--- src/rtl/hazard_controller_pkg.sv ---
// Shared definitions for the pipeline hazard controller.
//   hazState_e        : controller FSM states (normal run / waiting on the multi-cycle unit)
//   DefaultMultCycles : default EX-stage multiply latency in cycles
//   DefaultDivCycles  : default EX-stage divide latency in cycles
//   CntWidth          : width of the multi-cycle down-counter
package hazard_controller_pkg;

  typedef enum logic [0:0] {
    Run     = 1'b0,
    MduWait = 1'b1
  } hazState_e;

  localparam int unsigned DefaultMultCycles = 4;
  localparam int unsigned DefaultDivCycles  = 32;
  localparam int unsigned CntWidth          = 6;

endpackage

--- src/rtl/mdu_cycle_counter.sv ---
// Down-counter that times a multi-cycle multiply/divide.
//   clk, rst_n : clock, asynchronous active-low reset (count clears to 0)
//   load       : load loadValue (has priority over decrement)
//   loadValue  : value to load
//   decrement  : count down by one; saturates at zero
//   count      : current count
//   isZero     : count == 0
module mdu_cycle_counter
  import hazard_controller_pkg::*;
(
  input  logic                clk,
  input  logic                rst_n,
  input  logic                load,
  input  logic [CntWidth-1:0] loadValue,
  input  logic                decrement,
  output logic [CntWidth-1:0] count,
  output logic                isZero
);

  logic [CntWidth-1:0] cntQ, cntD;

  always_comb begin
    cntD = cntQ;
    if (load) begin
      cntD = loadValue;
    end else if (decrement && (cntQ != '0)) begin
      cntD = cntQ - CntWidth'(1);
    end
  end

  always_ff @(posedge clk or negedge rst_n) begin
    if (!rst_n) begin
      cntQ <= '0;
    end else begin
      cntQ <= cntD;
    end
  end

  assign count  = cntQ;
  assign isZero = (cntQ == '0);

endmodule

--- src/rtl/hazard_controller.sv ---
// Pipeline hazard controller: load-use stall, branch flush, memory freeze and
// multi-cycle multiply/divide stall for a 5-stage pipeline.
//   Inputs : IdExMemRead/IdExRegRt (load in EX), IfIdRegRs/IfIdRegRt (ID sources),
//            BranchTaken, MduStart/MduIsDiv, ExMemMemAccess/MemReady.
//   Outputs: PcWrite, IfIdWrite, IdExWrite, ExMemWrite (register enables),
//            IfIdFlush, IdExFlush, ExMemFlush, MemWbFlush (bubble insertion),
//            MduBusy (op in progress), MduDone (one-cycle registered completion pulse).
// Enables/flushes are combinational from state and inputs.
module hazard_controller
  import hazard_controller_pkg::*;
#(
  parameter int unsigned MULT_CYCLES = DefaultMultCycles,
  parameter int unsigned DIV_CYCLES  = DefaultDivCycles
) (
  input  logic       clk,
  input  logic       rst_n,
  input  logic       IdExMemRead,
  input  logic [4:0] IdExRegRt,
  input  logic [4:0] IfIdRegRs,
  input  logic [4:0] IfIdRegRt,
  input  logic       BranchTaken,
  input  logic       MduStart,
  input  logic       MduIsDiv,
  input  logic       ExMemMemAccess,
  input  logic       MemReady,
  output logic       PcWrite,
  output logic       IfIdWrite,
  output logic       IdExWrite,
  output logic       ExMemWrite,
  output logic       IfIdFlush,
  output logic       IdExFlush,
  output logic       ExMemFlush,
  output logic       MemWbFlush,
  output logic       MduBusy,
  output logic       MduDone
);

  // The start cycle counts as one, and the counter's zero cycle is the last
  // busy cycle, so a latency of N loads N-2.
  localparam logic [CntWidth-1:0] MultLoad = CntWidth'(MULT_CYCLES - 2);
  localparam logic [CntWidth-1:0] DivLoad  = CntWidth'(DIV_CYCLES - 2);

  hazState_e           stateQ, stateD;
  logic                doneQ, doneD;
  logic                memFreeze, loadUse;
  logic                cntLoad, cntZero;
  logic [CntWidth-1:0] cntLoadValue, cntValue;

  assign memFreeze = ExMemMemAccess & ~MemReady;
  assign loadUse   = IdExMemRead & (IdExRegRt != 5'd0) &
                     ((IdExRegRt == IfIdRegRs) | (IdExRegRt == IfIdRegRt));

  mdu_cycle_counter u_mdu_cycle_counter (
    .clk       (clk),
    .rst_n     (rst_n),
    .load      (cntLoad),
    .loadValue (cntLoadValue),
    .decrement (stateQ == MduWait),
    .count     (cntValue),
    .isZero    (cntZero)
  );

  // Next-state logic
  always_comb begin
    stateD       = stateQ;
    doneD        = 1'b0;
    cntLoad      = 1'b0;
    cntLoadValue = MduIsDiv ? DivLoad : MultLoad;
    unique case (stateQ)
      Run: begin
        if (MduStart && !memFreeze) begin
          cntLoad = 1'b1;
          stateD  = MduWait;
        end
      end
      MduWait: begin
        // A freeze at count zero holds the op until memory completes.
        if (cntZero && !memFreeze) begin
          doneD  = 1'b1;
          stateD = Run;
        end
      end
      default: stateD = Run;
    endcase
  end

  // Pipeline control outputs, highest-priority condition first
  always_comb begin
    PcWrite    = 1'b1;
    IfIdWrite  = 1'b1;
    IdExWrite  = 1'b1;
    ExMemWrite = 1'b1;
    IfIdFlush  = 1'b0;
    IdExFlush  = 1'b0;
    ExMemFlush = 1'b0;
    MemWbFlush = 1'b0;
    if (!rst_n) begin
      // Hold the pipeline in its pass-through configuration while in reset.
    end else if (memFreeze) begin
      PcWrite    = 1'b0;
      IfIdWrite  = 1'b0;
      IdExWrite  = 1'b0;
      ExMemWrite = 1'b0;
      MemWbFlush = 1'b1;
    end else if (stateQ == MduWait) begin
      PcWrite    = 1'b0;
      IfIdWrite  = 1'b0;
      IdExWrite  = 1'b0;
      ExMemFlush = 1'b1;
    end else if (loadUse) begin
      PcWrite   = 1'b0;
      IfIdWrite = 1'b0;
      IdExFlush = 1'b1;
    end else if (BranchTaken) begin
      IfIdFlush = 1'b1;
    end
  end

  always_ff @(posedge clk or negedge rst_n) begin
    if (!rst_n) begin
      stateQ <= Run;
      doneQ  <= 1'b0;
    end else begin
      stateQ <= stateD;
      doneQ  <= doneD;
    end
  end

  assign MduBusy = (stateQ == MduWait);
  assign MduDone = doneQ;

endmodule

--- config.mk ---
export PLATFORM = asap7
export DESIGN_NAME = hazard_controller
export DESIGN_NICKNAME = d
export VERILOG_FILES = /design/src/rtl/hazard_controller_pkg.sv /design/src/rtl/mdu_cycle_counter.sv /design/src/rtl/hazard_controller.sv
export SDC_FILE = /design/constraint.sdc
export NUM_CORES = 1
export LEC_CHECK = 0
export ABC_AREA = 1
export BUFFER_PORTS_ARGS = -buffer_cell BUFx2_ASAP7_75t_R
export CORE_ASPECT_RATIO = 1.25
export CORE_MARGIN = 1.5
export CORE_UTILIZATION = 30
export CORNER = TC
export DETAILED_ROUTE_END_ITERATION = 8
export GPL_TIMING_DRIVEN = 0
export PLACE_DENSITY_LB_ADDON = 0.1
export SLEW_MARGIN = 25
export SYNTH_ARGS = -nofsm -noshare
export SYNTH_HDL_FRONTEND = slang
export SYNTH_SLANG_ARGS = --single-unit
--- constraint.sdc ---
# times in ps, capacitances in fF
create_clock -name clk -period 490 [get_ports clk]
set_input_delay 98 -clock clk [delete_from_list [all_inputs] [get_ports clk]]
set_output_delay 98 -clock clk [all_outputs]
set_load 3 [all_outputs]
==> results.py <==
metrics = {
    "status": {
        "outcome": "finished clean",
    },
    "floorplanning": {
        "fp.dieArea_um2": 85.6,
        "core_um2": 37.5,
        "rows": 25,
        "die_height_um": 9.98,
        "die_w_um": 8.58,
        "start_util_pct": 31.1,
        "num_io_pins": 33,
    },
    "critical_path": {
        "crit_fanout": 3,
        "worst-setup-path-type": "in2out",
        "crit_arrival_ps": 263,
        "crit_chain": "BUFx2 > XOR2x2 > NOR2x1 > NAND3x1 > AOI21x1 > OAI21x1 > BUFx2 > BUFx2",
        "crit_slowest_cell": "XOR2x2",
        "crit_top_cell": "BUFx2",
        "cp-end-kind": "primary output",
        "cp.required_ps": 392,
        "critPathLaunchType": "input port",
        "critPathMaxStageDelay_ps": 34,
    },
    "clock_network": {
        "h-tree-depth": 1,
        "cts_made_buffers": 3,
        "clock_latency_ps": 38,
        "cts_setup_buffers": 0,
        "cts_tree": "built",
        "cts_resized": 0,
        "clkSinkCount": 8,
        "cts_hold_buf": 0,
        "clk_path_buf_depth": 2,
        "clk_pin_slew_ps": 16,
        "cts_root_buffer": "BUFx2",
    },
    "power_and_ir_drop": {
        "pwr-share-seq_pct": 25.8,
        "intPower_mw": 0.0773,
        "swShare_pct": 47.0,
        "peakVddDrop_mv": 3.58,
        "leakage_nw": 10.9,
        "p_sw_mw": 0.0686,
        "power.density_nw_per_um2": 9120,
        "power_frac_clock_pct": 8.8,
        "p_comb_share_pct": 65.4,
    },
    "global_routing": {
        "grt_max_degree": 13,
        "track_usage_pct": 3.53,
        "overflow": 0,
        "grt_pass1_vias": 924,
        "grt_pass1_wl_um": 396,
    },
    "route": {
        "vias": 835,
        "highest-signal-layer": "M5",
        "drc": 0,
        "via_per_inst": 4.64,
        "wl_m4_um": 15,
        "ant_nets": 0,
        "wl_um": 226,
        "firstDrtPassIters": 2,
        "drt-m2-wl_um": 70,
        "wl_m3_um": 115,
        "drtIter0Drc": 19,
        "wl_per_cell_um": 1.26,
    },
    "yosys": {
        "yosys_warnings": 1,
        "syn_area_per_cell_um2": 0.133,
        "synth_area_um2": 11.7,
        "synth_cells": 88,
        "ys_seq_area_share_pct": 26.0,
        "ys_types": 23,
        "ys_ff_latch": 8,
    },
    "placed_design": {
        "place.gp.congestion": 0.487,
        "placedCellCount": 177,
        "dpl_worst_slack_ps": 128,
        "numPortBuffers": 32,
        "hpwlAfterDp_um": 202,
    },
    "final_layout": {
        "nNetsFinal": 155,
        "n_fill_cell": 219,
        "diodes": 0,
        "final_cells": 180,
        "area_growth_pct": 36.9,
        "drive_gt1_share_pct": 44.6,
    },
    "sta": {
        "tns_ps": 0,
        "finalHoldViolations": 0,
        "period_minus_slack_ps": 361,
        "grt_setup_unrepaired": "no",
        "final.setup.worst_slack_ps": 129,
        "fin_skew_ps": 2.18,
        "slew_viol_final": 0,
        "max_freq_mhz": 2770,
        "relSlewSlack_pct": 78.2,
        "finalSetupViolations": 0,
        "fin_crit_sh_pct": 73.6,
        "worstMarginPinSlew_ps": 69.8,
    },
    "run": {
        "maxCapViolations": 0,
    },
    "hold_path": {
        "hold_path_class": "in2async",
    },
}
-- per-layer routing --
layer  up-vias  track usage, %
M7           -               0
M6           0               0
M5           0            2.89
M4          25            1.30
M3          43            7.26
M2         414            5.81
M1         353               -
-- synth_stat cells, drive strengths merged --
cell       instances  area (um^2)
INV               12        0.554
NOR2              10        0.875
XOR2              10         1.60
NAND2              9        0.904
OAI21              9         1.05
DFFASRHQN          8         3.03
AOI21              6        0.700
BUF                4        0.452
NAND3              4        0.773
AND3               3        0.262
AO21               3        0.262
NOR3               3        0.481
XNOR2              2        0.321
AND2               1       0.0875
AND4               1        0.102
OR2                1       0.0875
OR3                1       0.0875
TIEHI              1       0.0437
-- layout by cell type (no fill, tap or decap) --
cell type / instances
BUFx2: 36
NOR3x1: 3
NAND3x2: 1
AO21x1: 3
NAND3x1: 3
DFFASRHQNx1: 8
AOI21x1: 6
OR2x2: 1
AND2x2: 1
AND4x1: 1
TIEHIx1: 8
NOR2x1: 10
XOR2x2: 10
XNOR2x2: 2
BUFx6f: 2
AND3x1: 3
INVx1: 10
OAI21x1: 9
BUFx3: 1
NAND2x1: 7
INVx2: 2
NAND2x2: 2
OR3x1: 1
-- final timing paths --
check	cells after the start	from	slack, ps	to
setup / recovery	8	IdExRegRt[4]	129	PcWrite
hold / removal	1	rst_n	59	u_mdu_cycle_counter.count[3]$_DFFE_PN0P_
setup reg to reg	6	u_mdu_cycle_counter.count[0]$_DFFE_PN0P_	257	u_mdu_cycle_counter.count[4]$_DFFE_PN0P_
hold reg to reg	1	u_mdu_cycle_counter.count[5]$_DFFE_PN0P_	68	u_mdu_cycle_counter.count[5]$_DFFE_PN0P_
max in group asynchronous	1	rst_n	414	u_mdu_cycle_counter.count[4]$_DFFE_PN0P_
min in group clk	1	u_mdu_cycle_counter.count[5]$_DFFE_PN0P_	68	u_mdu_cycle_counter.count[5]$_DFFE_PN0P_
-- registers in the layout (all words and copies together) (netlist names) --
register                   flops
MduBusy                        1
MduDone                        1
u_mdu_cycle_counter.count      6
-- stage by stage --
stage	power, mW	utilization (%)	area (um^2)	hold slack (ps)
after floorplan	0.120	-	12.0	66.0
after global placement	0.133	42.0	15.8	69.3
after detailed placement	0.134	42.0	15.8	69.4
after CTS	0.147	42.6	16.0	60.0
after global routing	0.153	42.6	16.0	58.6
final	0.146	42.6	16.0	59.3
-- worst max-delay path: cells and delay by family --
| family | cells | cell delay [ps] |
|---|---|---|
| xor gates and xnor gates | 1 | 34 |
| buffers and inverters | 3 | 61 |
| and+or+nand+nor | 2 | 30 |
| AOI/OAI and AO/OA | 2 | 38 |
-- power by group through the flow --
stage / clock, mW / combinational [mW] / sequential, mW
2_1_floorplan: 0 / 0.0829 / 0.0374
3_3_place_gp: 0 / 0.0953 / 0.0380
3_5_place_dp: 0 / 0.0960 / 0.0381
4_1_cts: 0.0130 / 0.0964 / 0.0377
5_1_grt: 0.0137 / 0.101 / 0.0383
6_report: 0.0129 / 0.0953 / 0.0376
-- final cells by class --
class                   count  area (um^2)  area share (%)
plain buffers               4        0.452            2.83
clock buffers               3        0.219            1.37
inverters                  12        0.554            3.46
multi-input cells          63         7.60            47.5
flip-flops and latches      8         3.03            19.0
well taps                  50         1.46            9.12
tie cells                   8        0.350            2.19
repair buffers             32         2.33            14.6
-- kinds of logic after synthesis --
logic type                after synthesis  share of synthesized area, %
DFF                                     8                          26.0
other                                   1                         0.375
xor gates and xnor gates               12                          16.5
and+or+nand+nor                        33                          31.3
buffers and inverters                  16                          8.61
AOI/OAI and AO/OA                      18                          17.2
Power figures use the tool's default switching activity.
